==> config.mk <==
export PLATFORM = asap7
export DESIGN_NAME = hazard_unit
export DESIGN_NICKNAME = d
export VERILOG_FILES = /design/src/rtl/pipe_defs.sv /design/src/rtl/hazard_unit_mul_sequencer.sv /design/src/rtl/hazard_unit.sv
export SDC_FILE = /design/constraint.sdc
export NUM_CORES = 1
export LEC_CHECK = 0
export BUFFER_PORTS_ARGS = -buffer_cell BUFx2_ASAP7_75t_R
export CORE_MARGIN = 1
export CORE_UTILIZATION = 30
export CORNER = TC
export DETAILED_ROUTE_END_ITERATION = 8
export GPL_ROUTABILITY_DRIVEN = 0
export HOLD_SLACK_MARGIN = 8.0
export PLACE_DENSITY_LB_ADDON = 0.05
export SETUP_SLACK_MARGIN = 30.0
export SYNTH_ARGS = -nofsm -noshare
export SYNTH_HDL_FRONTEND = slang
export SYNTH_SLANG_ARGS = --single-unit
==> constraint.sdc <==
# times in ps, capacitances in fF
create_clock -name clk -period 470 [get_ports clk]
set_input_delay 23.5 -clock clk [delete_from_list [all_inputs] [get_ports clk]]
set_output_delay 23.5 -clock clk [all_outputs]
set_load 10 [all_outputs]
==> src/rtl/pipe_defs.sv <==
// Shared pipeline definitions so the forwarding unit, register file and hazard
// logic agree on register addressing and multiplier latency.
package pipe_defs;

    localparam int REG_W       = 4;
    localparam int MUL_LAT_DEF = 4;

    localparam logic [REG_W-1:0] REG_ZERO = 4'd0;

    typedef enum logic {
        MUL_IDLE = 1'b0,
        MUL_BUSY = 1'b1
    } mul_state_t;

endpackage

==> src/rtl/hazard_unit_mul_sequencer.sv <==
// Countdown sequencer for the single in-flight multi-cycle multiply: tracks busy,
// emits the one-cycle done pulse and latches the destination register.
module mul_sequencer
    import pipe_defs::*;
#(
    parameter int MUL_LAT = MUL_LAT_DEF,
    parameter int CNT_W   = 4
) (
    input  logic             clk,
    input  logic             rst,
    input  logic             start,
    input  logic [REG_W-1:0] dest_in,
    output logic             busy,
    output logic             done,
    output logic [REG_W-1:0] dest
);

    mul_state_t       state;
    logic [CNT_W-1:0] count;

    // The done cycle is spent in IDLE, so a new start is accepted alongside done.
    always_ff @(posedge clk or posedge rst) begin
        if (rst) begin
            state <= MUL_IDLE;
            count <= '0;
            busy  <= 1'b0;
            done  <= 1'b0;
            dest  <= REG_ZERO;
        end else begin
            done <= 1'b0;
            case (state)
                MUL_IDLE: begin
                    if (start) begin
                        state <= MUL_BUSY;
                        count <= CNT_W'(MUL_LAT);
                        busy  <= 1'b1;
                        dest  <= dest_in;
                    end
                end
                MUL_BUSY: begin
                    count <= count - CNT_W'(1);
                    if (count == CNT_W'(1)) begin
                        state <= MUL_IDLE;
                        busy  <= 1'b0;
                        done  <= 1'b1;
                    end
                end
                default: begin
                    state <= MUL_IDLE;
                    count <= '0;
                    busy  <= 1'b0;
                end
            endcase
        end
    end

endmodule

==> src/rtl/hazard_unit.sv <==
// ID-stage hazard detection: stalls the front end on load-use and multiply
// conflicts that forwarding cannot cover, and launches the multiplier.
module hazard_unit
    import pipe_defs::*;
#(
    parameter int MUL_LAT = MUL_LAT_DEF,
    parameter int CNT_W   = 4,
    parameter int PERF_W  = 16
) (
    input  logic              clk,
    input  logic              rst,
    input  logic [REG_W-1:0]  ifid_rs,
    input  logic [REG_W-1:0]  ifid_rt,
    input  logic              ifid_rs_used,
    input  logic              ifid_rt_used,
    input  logic [REG_W-1:0]  ifid_dest,
    input  logic              ifid_writes,
    input  logic              ifid_is_mul,
    input  logic [REG_W-1:0]  idex_dest,
    input  logic              idex_writes,
    input  logic              idex_is_load,
    output logic              stall,
    output logic              pc_write,
    output logic              ifid_write,
    output logic              idex_bubble,
    output logic              mul_start,
    output logic              mul_busy,
    output logic [REG_W-1:0]  mul_dest,
    output logic              mul_done,
    output logic [PERF_W-1:0] stall_count
);

    function automatic logic rd_match(
        input logic [REG_W-1:0] r,
        input logic [REG_W-1:0] rs,
        input logic             rs_used,
        input logic [REG_W-1:0] rt,
        input logic             rt_used
    );
        return (r != REG_ZERO) &&
               ((rs_used && (rs == r)) || (rt_used && (rt == r)));
    endfunction

    function automatic logic [PERF_W-1:0] sat_inc(input logic [PERF_W-1:0] v);
        return (v == {PERF_W{1'b1}}) ? v : v + PERF_W'(1);
    endfunction

    logic load_use;
    logic mul_raw;
    logic mul_waw;
    logic mul_hz;

    assign load_use = idex_is_load && idex_writes &&
                      rd_match(idex_dest, ifid_rs, ifid_rs_used, ifid_rt, ifid_rt_used);

    // RAW, WAW and structural (second multiply) conflicts against the in-flight multiply.
    assign mul_raw = rd_match(mul_dest, ifid_rs, ifid_rs_used, ifid_rt, ifid_rt_used);
    assign mul_waw = ifid_writes && (ifid_dest == mul_dest) && (mul_dest != REG_ZERO);
    assign mul_hz  = mul_busy && (mul_raw || mul_waw || ifid_is_mul);

    assign stall       = load_use || mul_hz;
    assign pc_write    = ~stall;
    assign ifid_write  = ~stall;
    assign idex_bubble = stall;
    assign mul_start   = ifid_is_mul && !stall;

    mul_sequencer #(
        .MUL_LAT (MUL_LAT),
        .CNT_W   (CNT_W)
    ) u_mul_seq (
        .clk     (clk),
        .rst     (rst),
        .start   (mul_start),
        .dest_in (ifid_dest),
        .busy    (mul_busy),
        .done    (mul_done),
        .dest    (mul_dest)
    );

    always_ff @(posedge clk or posedge rst) begin
        if (rst) begin
            stall_count <= '0;
        end else if (stall) begin
            stall_count <= sat_inc(stall_count);
        end
    end

endmodule

==> metrics, run 1 <==
worst skew pair latency=52 ps; final global-route overflow total=0; Critical Path Fanout Max=14; sort of element at the start of the critical path=register; Worst Reg-to-Reg Cells=7; ratio of final minimum period to clock period=0.874; number of port buffers=50; ys flop type=DFFASRHQNx1; endpoint kind of the worst setup timing path=register; type of the setup path with the least slack=reg2reg; post-layout power=about 0.26 mW; number of optimization iterations in the first detailed-route pass=4; mapped cell area=between 20 and 25 µm²; Post-Route Setup TNS=0 ps; Tightest Hold Check Type=in2reg; mean instance size in the synthesized netlist=0.150 µm²; initial DRC count=22; WL M4=roughly 30 µm; register area share after synthesis=0.429; endpoint of the worst register-to-register path=stall_count[12]; Inserted Diodes=0; cell types occupying the most area after synthesis=DFFASRHQNx1 43%, XNOR2x2 11%, INVx1 5.5%; setup repair after global routing missed its margin=false; Placement Rows=32; synthesized instance count=159; Num CTS Buffers=3; GRT Util Overall=0.0493; DR vias/cell=around 5.5; wire length of the first global-routing pass=approximately 780 µm; required time of the worst setup path=between 500 and 600 ps; minimum setup slack among reg-to-reg paths=59 ps; detailed-route via count=between 1500 and 2000; largest stage delay on the critical path=roughly 87 ps; Most common cell on crit path=OR5x2; ANT nets after route=0; worst hold start=ifid_dest[2]; area added between synthesis and finish=30.9%; io pins=51; critical-path cell with the highest stage delay=DFFASRHQNx1; most common cell after layout, fill and taps aside=BUFx2; pwr dens=between 8000 and 9000 mW/mm²; Worst Max-Slew Pin Slew=about 230 ps; count of distinct cell types in the synthesized netlist=29; total number of clock tree sinks=27; CTS Buffer Depth=2; final setup violation count=0; WHS Path Cells=4; nets=~270; Placeable Area=~77 µm²; highest ir drop seen on vdd=roughly 0.0023 V; result of the run=finished, final reports clean; M3 routed wirelength=around 210 µm; post-layout utilization of the core=0.408; number of warnings printed during yosys synthesis=1; Final Hold Vio Count=0; maximum achievable frequency=roughly 2400 MHz; arrival time at the worst endpoint=around 450 ps; Total Wirelength=~460 µm; Clk Tree Root Cell=BUFx2; CP Cell Sequence=OR5x2, OR5x2, OR4x1, NOR3x1, AO21x2, OR5x1, XNOR2x2; M2 layer wirelength in the final routing=roughly 190 µm; share of Yosys cell area claimed by the top area cell type=0.429; die footprint=approximately 120 µm²; die width=between 10 and 15 µm; min cycle time layout=411 ps; cell leakage power=21.3 nW; via count of the first global-routing pass=about 1700; DRC viols=0; largest net degree at the start of global routing=28; Worst slew margin=0.290; final setup skew=between 5 and 6 ps; layout cell share with drive strength beyond 1=0.426; most used cells in the layout excluding fill and tap cells=62 x BUFx2, 30 x INVx1, 27 x DFFASRHQNx1, 27 x TIEHIx1, 17 x XNOR2x2; post-CTS clock slew at the launch and capture registers of the worst setup and hold paths=about 47 ps; Resized cells post-CTS=0; FF-to-FF Start=stall_count[0]; max-cap violation count=0; capture endpoint of the worst hold path=u_mul_seq.dest[2]; most area-hungry cell type in the Yosys netlist=DFFASRHQNx1; fraction of synthesis flops using an asynchronous set or reset pin=1.00; Routed WL per cell=about 1.5 µm; CTS H-Tree Depth=1; starting utilization of the core area=0.312; final max-slew violation count=0; number of synthesized register bits=27; TritonCTS clock tree=built; height of the die=10.9 µm; Detailed Place HPWL=378 µm
## what timing repair did
item	CTS	global route
setup buffers	0	0
hold endpoints to repair	4	1
hold buffers	8	1
## kinds of logic (layout without fill, tap and decap cells)
family          count (synthesis)  in the layout  share of synthesized area
buf+inv                        34             93                     0.0703
other cells                     1             27                    0.00183
simple gates                   40             40                      0.171
compound gates                 30             30                      0.142
xor+xnor                       27             27                      0.185
flops                          27             27                      0.429
## final cells by class
type / instances / area, µm²
Fill cell: 428 / 45.3
Multi-Input combinational cell: 97 / 11.9
Sequential cell: 27 / 10.2
Timing Repair Buffer: 59 / 4.30
Tap cell: 64 / 1.87
Inverter: 30 / 1.31
Tie cell: 27 / 1.18
Clock buffer: 4 / 0.423
## metal layers
metal,vias up,share of wire,global-route usage
M6,0,0,0
M3,94,0.47,0.0975
M2,907,0.40,0.104
M1,670,-,-
M5,0,0.061,0.0226
M4,35,0.065,0.0171
M7,-,0,0
## synthesized netlist by cell type (5+ instances only)
library cell	count
OA21x2	6
OAI21x1	8
XNOR2x2	17
INVx1	30
AO21x1	7
DFFASRHQNx1	27
OR4x1	5
XNOR2x1	6
AND3x1	7
## power by group
| group | switching, mW | leakage [nW] | internal (mW) | total (mW) |
|---|---|---|---|---|
| Combinational | 0.0889 | 16.1 | 0.0437 | 0.133 |
| Sequential | 0.0183 | 4.61 | 0.0766 | 0.0948 |
| Clock | 0.0208 | 0.512 | 0.0156 | 0.0364 |
## critical path, delay by kind of cell, from the launching register on
kind,cells,cell delay (ps)
xor gates and xnor gates,1,24
and+or+nand+nor,5,245
AOI/OAI and AO/OA,1,39
DFF,1,87
## worst max-delay path by stage
stage,from,endpoint,cells past startpoint
finish,stall_count[0],stall_count[12],7
global route,stall_count[0],stall_count[8],7
CTS,stall_count[0],stall_count[8],7
detailed placement,stall_count[0],stall_count[4],7
global placement,stall_count[1],stall_count[4],7
floorplan,u_mul_seq.dest[2],stall,7
## state kept, by name (all words and copies together) (netlist names)
register,flops
stall_count,16
u_mul_seq.busy,1
u_mul_seq.count,4
u_mul_seq.dest,4
u_mul_seq.done,1
u_mul_seq.state,1
## metrics by stage
| step | instance area (µm²) | worst slack (ps) | hold WS, ps | cells |
|---|---|---|---|---|
| finish | 31.2 | 59.3 | 21.0 | 308 |
| global route | 31.2 | 48.4 | 18.6 | 308 |
| CTS | 31.1 | 57.8 | 8.34 | 307 |
| detailed placement | 30.1 | 64.1 | 53.3 | 295 |
| global placement | 30.1 | 67.9 | 53.4 | 295 |
| floorplan | 25.0 | 65.8 | 34.2 | 185 |
No activity file was read; power rests on OpenSTA's default activity.
==> run 2: changes to the inputs <==
- CORE_UTILIZATION: 30 -> 46
==> run 2 against run 1 <==
First-iteration DRC count decreased by 18%. Clock power decreased by 19%. Setup slack got worse by 0.79 ps. Maximum frequency decreased by 0.19%. Hold slack got worse by 2.2 ps. Via count increased by 2.4%. Global-route usage increased by 1.7 points. Die area decreased by 29%. Core utilization increased by 21 points. Sequential power about the same. Largest cell class unchanged.
==> metrics, run 2 (synthesis results as in run 1) <==
logic depth of the worst setup path including buffers=7 (unchanged); Buf/Inv on CP=0 (unchanged); Net Switching=0.129 mW (+0.71%); worst slack at placement=67.0 ps (+2.84 ps); most common cell after layout, fill and taps aside=BUFx2; number of port buffers=50 (unchanged); post-layout instance area=30.7 µm² (-1.5%); wire length of the first global-routing pass=746 µm (-4.2%); type of the setup path with the least slack=reg2reg; largest net degree at the start of global routing=28 (unchanged); height of the die=9.20 µm (-16%); DR vias/cell=5.90 (+6.6%); Final Hold Vio Count=0 (unchanged); Placement Rows=26 (-19%); minimum hold slack=18.8 ps (-2.17 ps); Clk Tree Root Cell=BUFx2; endpoint of the worst register-to-register path=stall_count[12]; sequential share of power=0.368 (+0.009); io pins=51 (unchanged); Num CTS Buffers=3 (unchanged); initial DRC count=18 (-18%); Tightest Hold Check Type=in2async; detailed-route via count=1747 (+2.4%); fraction of power consumed by the clock network=0.114 (-0.024); min cycle time layout=411 ps (+0.792 ps); die width=9.20 µm (-16%); Worst Reg-to-Reg Cells=7 (unchanged); Cell Area, Placed=29.8 µm² (-1.2%); Internal Dissipation=0.128 mW (-5.7%); maximum achievable frequency=2430 MHz (-0.19%); register with the highest flop count=stall_count; final setup skew=7.30 ps (+1.58 ps); endpoint kind of the worst setup timing path=register; final max-slew violation count=0 (unchanged); Detailed Place HPWL=378 µm (+0.11%); critical-path cell with the highest stage delay=DFFASRHQNx1; TritonCTS clock tree=built; nets=269 (unchanged); capturing element of the worst setup path=stall_count[12]; Worst slew margin=0.287 (-0.00386); family with the most delay on the worst path=simple AND/OR/NAND/NOR gates; arrival time at the worst endpoint=451 ps (+2 ps); area added between synthesis and finish=28.9%; layout cell share with drive strength beyond 1=0.426 (unchanged); total number of clock tree sinks=27 (unchanged); ANT nets after route=0 (unchanged); pwr dens=8350 mW/mm² (-1.1%); fraction of power consumed by combinational cells=0.518 (+0.015); cell leakage power=21.1 nW (-0.96%); Critical Path Fanout Max=14 (unchanged); post-CTS clock slew at the launch and capture registers of the worst setup and hold paths=51 ps (+4 ps); number of optimization iterations in the first detailed-route pass=4 (unchanged); setup repair after global routing missed its margin=false; minimum setup slack among reg-to-reg paths=59 ps (about the same); DRC viols=0 (unchanged); registers with the most flip-flops=stall_count (16), u_mul_seq.count (4), u_mul_seq.dest (4); number of flip-flops in the largest register=16 (unchanged); die footprint=84.6 µm² (-29%); final global-route overflow total=0 (unchanged); via count of the first global-routing pass=1720 (-1.1%); Resized cells post-CTS=0 (unchanged); largest stage delay on the critical path=86 ps (about the same); Total Wirelength=461 µm (+0.44%); ratio of final minimum period to clock period=0.876 (+0.00169); sort of element at the start of the critical path=register; Worst Max-Slew Pin Slew=228 ps (+1.24 ps); GRT Util Overall=0.0663 (+0.0170); Routed WL per cell=1.56 µm (+4.5%); CP Cell Sequence=OR5x2, OR5x2, OR4x1, NOR3x1, AO21x2, OR5x1, XNOR2x2; critical path startpoint=stall_count[0]; FF-to-FF Start=stall_count[0]; required time of the worst setup path=509 ps (about the same); smallest setup slack after layout=58.5 ps (-0.792 ps); max-cap violation count=0 (unchanged); worst skew pair latency=55 ps (+2 ps); final setup violation count=0 (unchanged); starting utilization of the core area=0.477 (+0.165); switching power share of the total=0.502 (+0.0166); CTS Buffer Depth=2 (unchanged); Most common cell on crit path=OR5x2; Inserted Diodes=0 (unchanged); highest ir drop seen on vdd=0.00186 V (-19%); Post-Route Setup TNS=0 ps (unchanged); result of the run=finished, final reports clean; CTS H-Tree Depth=1 (unchanged); most used cells in the layout excluding fill and tap cells=62 x BUFx2, 30 x INVx1, 27 x DFFASRHQNx1, 27 x TIEHIx1, 17 x XNOR2x2; Placeable Area=50.0 µm² (-35%)
==> run 2: cell types whose count changed in the layout (fill, tap and decap cells not counted), sizes merged <==
cell / change
BUF: -1
INV: +1
==> run 2: power by group through the flow <==
stage / Combinational (mW) / Clock, mW / Sequential [mW]
final: 0.133 / 0.0294 / 0.0945
after global routing: 0.138 / 0.0310 / 0.0955
after global placement: 0.132 / 0 / 0.0963
after CTS: 0.134 / 0.0299 / 0.0943
after detailed placement: 0.133 / 0 / 0.0966
after floorplan: 0.107 / 0 / 0.0939
==> run 2: final cells by class <==
class                      count  area (µm²)
clock buffer                   3       0.219
clock inverter                 1      0.0875
fill                         287        19.3
inverter                      30        1.31
multi-input combinational     97        11.9
sequential                    27        10.2
tap                           52        1.52
tie                           27        1.18
timing repair buffer          59        4.30
==> run 2: metal layers <==
layer  GRT usage  wire length [µm]
M2         0.141               166
M3         0.130               225
M4        0.0209                39
M5        0.0338                30
M6             0                 0
M7             0                 0
==> run 2: how the worst min path moves through the flow <==
stage | startpoint | end | slack, ps | depth (start not counted)
2_1_floorplan | ifid_dest[0] | u_mul_seq.dest[0] | 34 | 1
3_3_place_gp | ifid_dest[2] | u_mul_seq.dest[2] | 53 | 2
3_5_place_dp | ifid_dest[1] | u_mul_seq.dest[1] | 54 | 2
4_1_cts | ifid_dest[1] | u_mul_seq.dest[1] | 19 | 4
5_1_grt | ifid_dest[1] | u_mul_seq.dest[1] | 19 | 4
6_report | rst | u_mul_seq.state | 19 | 2
==> run 2: timing repair <==
item,in CTS,in global routing
endpoints found under the setup margin,0,0
setup buffers,0,0
endpoints found under the hold margin,5,0
hold buffers,9,0
==> run 2: through the flow <==
stage	cells	utilization	power [mW]
after detailed placement	283	0.595	0.229
after global routing	296	0.615	0.264
final	296	0.615	0.257
after global placement	283	0.595	0.228
after floorplan	185	-	0.201
after CTS	296	0.615	0.258
==> run 3: changes to the inputs <==
- CORE_UTILIZATION: 46 -> 53
- GPL_TIMING_DRIVEN: default -> 0
==> run 3 against run 2 <==
Cell count is the same. Critical path depth grew 1. Non-clock buffer count grew 4. Hold slack lost 0.82 ps. Combinational power is essentially flat. Sequential share of layout area shrank 0.27 points. Critical path type unchanged. Highest routed layer unchanged.
==> metrics, run 3 (synthesis results as in run 1) <==
type of the setup path with the least slack=reg2reg; io pins=51 (unchanged); starting utilization of the core area=0.554 (+0.0775); final global-route overflow total=0 (unchanged); Detailed Place HPWL=368 µm (-2.6%); initial DRC count=21 (+3); Global Route M4 Usage=0.0232 (+0.00231); post-CTS clock slew at the launch and capture registers of the worst setup and hold paths=50 ps (about the same); TritonCTS clock tree=built; pwr dens=8320 mW/mm² (-0.42%); most used cells in the layout excluding fill and tap cells=65 x BUFx2, 30 x INVx1, 27 x DFFASRHQNx1, 27 x TIEHIx1, 17 x XNOR2x2; height of the die=8.71 µm (-5.3%); register cell area after layout=10.2 µm² (unchanged); most common cell after layout, fill and taps aside=BUFx2; Clk Tree Root Cell=BUFx2; number of filler cells placed in the layout=229 (-20%); sort of element at the start of the critical path=register; die width=8.71 µm (-5.3%); required time of the worst setup path=510 ps (about the same); Post-Route Setup TNS=0 ps (unchanged); DRC viols=0 (unchanged); DR vias/cell=6.06 (+2.6%); ANT nets after route=0 (unchanged); post-layout power=0.258 mW (+0.38%); register with the highest flop count=stall_count; CTS Buffer Depth=2 (unchanged); ratio of final minimum period to clock period=0.873 (-0.00229); capturing element of the worst setup path=stall_count[2]; via count of the first global-routing pass=1738 (+1.0%); Tightest Hold Check Type=in2reg; detailed-route via count=1793 (+2.6%); worst slack at placement=59.8 ps (-7.16 ps); endpoint of the worst register-to-register path=stall_count[2]; result of the run=finished, final reports clean; Critical Path Fanout Max=10 (-4); final max-slew violation count=0 (unchanged); critical path startpoint=stall_count[1]; nets=273 (+1.5%); registers with the most flip-flops=stall_count (16), u_mul_seq.count (4), u_mul_seq.dest (4); arrival time at the worst endpoint=450 ps (about the same); number of port buffers=50 (unchanged); buffer count from post-CTS setup fixing=0 (unchanged); Routed WL per cell=1.52 µm (-2.2%); Resized cells post-CTS=0 (unchanged); area taken by multi-input logic gates=11.9 µm² (unchanged); layout cell share with drive strength beyond 1=0.435 (+0.00925); Placeable Area=43.0 µm² (-14%); Layout Cells excl Fill=296 (unchanged); area added between synthesis and finish=30.0%; Placement Rows=24 (-7.7%); Total Wirelength=451 µm (-2.2%); die footprint=75.8 µm² (-10%); CTS H-Tree Depth=1 (unchanged); worst skew pair latency=54 ps (about the same); placed instance count=283 (unchanged); Worst slew margin=0.287 (+0.000664); number of optimization iterations in the first detailed-route pass=3 (-1); final setup skew=5.58 ps (-1.73 ps); largest net degree at the start of global routing=28 (unchanged); cell leakage power=21.5 nW (+2.3%); Final Hold Vio Count=0 (unchanged); highest ir drop seen on vdd=0.00206 V (+11%); total number of clock tree sinks=27 (unchanged); Num CTS Buffers=3 (unchanged); wire length of the first global-routing pass=746 µm (unchanged); Inserted Diodes=0 (unchanged); minimum setup slack among reg-to-reg paths=60 ps (about the same); maximum achievable frequency=2440 MHz (+0.26%); Worst Max-Slew Pin Slew=228 ps (-0.212 ps); Worst Reg-to-Reg Cells=8 (+1); setup repair after global routing missed its margin=false; smallest setup slack after layout=59.6 ps (+1.08 ps); peak-usage layer in the global routing report=M3; GRT Util Overall=0.0752 (+0.00886); WHS Path Cells=4; final setup violation count=0 (unchanged); FF-to-FF Start=stall_count[1]; max-cap violation count=0 (unchanged); global-route M2 utilization=0.150 (+0.00926); min cycle time layout=410 ps (-1.08 ps); post-layout utilization of the core=0.720 (+0.106); grt M3 use=0.150 (+0.0206); endpoint kind of the worst setup timing path=register; number of flip-flops in the largest register=16 (unchanged)
-- run 3: layout make-up --
cell class | count | share of cell area
tie | 27 | 0.0381
inverter | 30 | 0.0423
multi-input combinational | 97 | 0.384
buffer | 4 | 0.0118
sequential | 27 | 0.330
timing repair buffer | 59 | 0.139
tap | 48 | 0.0452
clock inverter | 1 | 0.00282
clock buffer | 3 | 0.00706
-- run 3: what timing repair did --
item / in CTS / in global routing
hold buffers: 8 / 1
setup endpoints to repair: 0 / 0
endpoints found under the hold margin: 4 / 1
-- run 3: where the power goes --
part	internal (mW)	total [mW]	leakage [nW]	switching, mW
sequential	0.0765	0.0944	4.61	0.0179
combinational	0.0443	0.133	16.6	0.0891
clock	0.00778	0.0301	0.307	0.0223
-- run 3: worst min path at each step --
stage / startpoint / endpoint
floorplan: ifid_dest[0] / u_mul_seq.dest[0]
global placement: ifid_dest[2] / u_mul_seq.dest[2]
detailed placement: ifid_dest[2] / u_mul_seq.dest[2]
CTS: ifid_is_mul / u_mul_seq.state
global route: ifid_dest[0] / u_mul_seq.dest[0]
finish: ifid_dest[0] / u_mul_seq.dest[0]
-- run 3: through the flow --
step                hold WS, ps  instance area [µm²]
global route               17.5                 31.0
finish                     18.0                 31.0
CTS                        8.02                 30.9
detailed placement         53.5                 30.0
floorplan                  34.2                 25.0
global placement           53.0                 30.0
-- run 3: layer usage --
layer,wire (µm),up-vias
M7,0,-
M6,0,0
M2,150,964
M1,-,677
M5,35,0
M3,227,116
M4,38,36
-- run 3: critical path, stage by stage (launching register included) --
cell,delay (ps)
DFFASRHQNx1,88
OR5x2,71
OR5x2,70
OR4x1,53
NOR3x1,17
AO21x2,27
BUFx6f,25
OR3x2,22
XNOR2x1,22
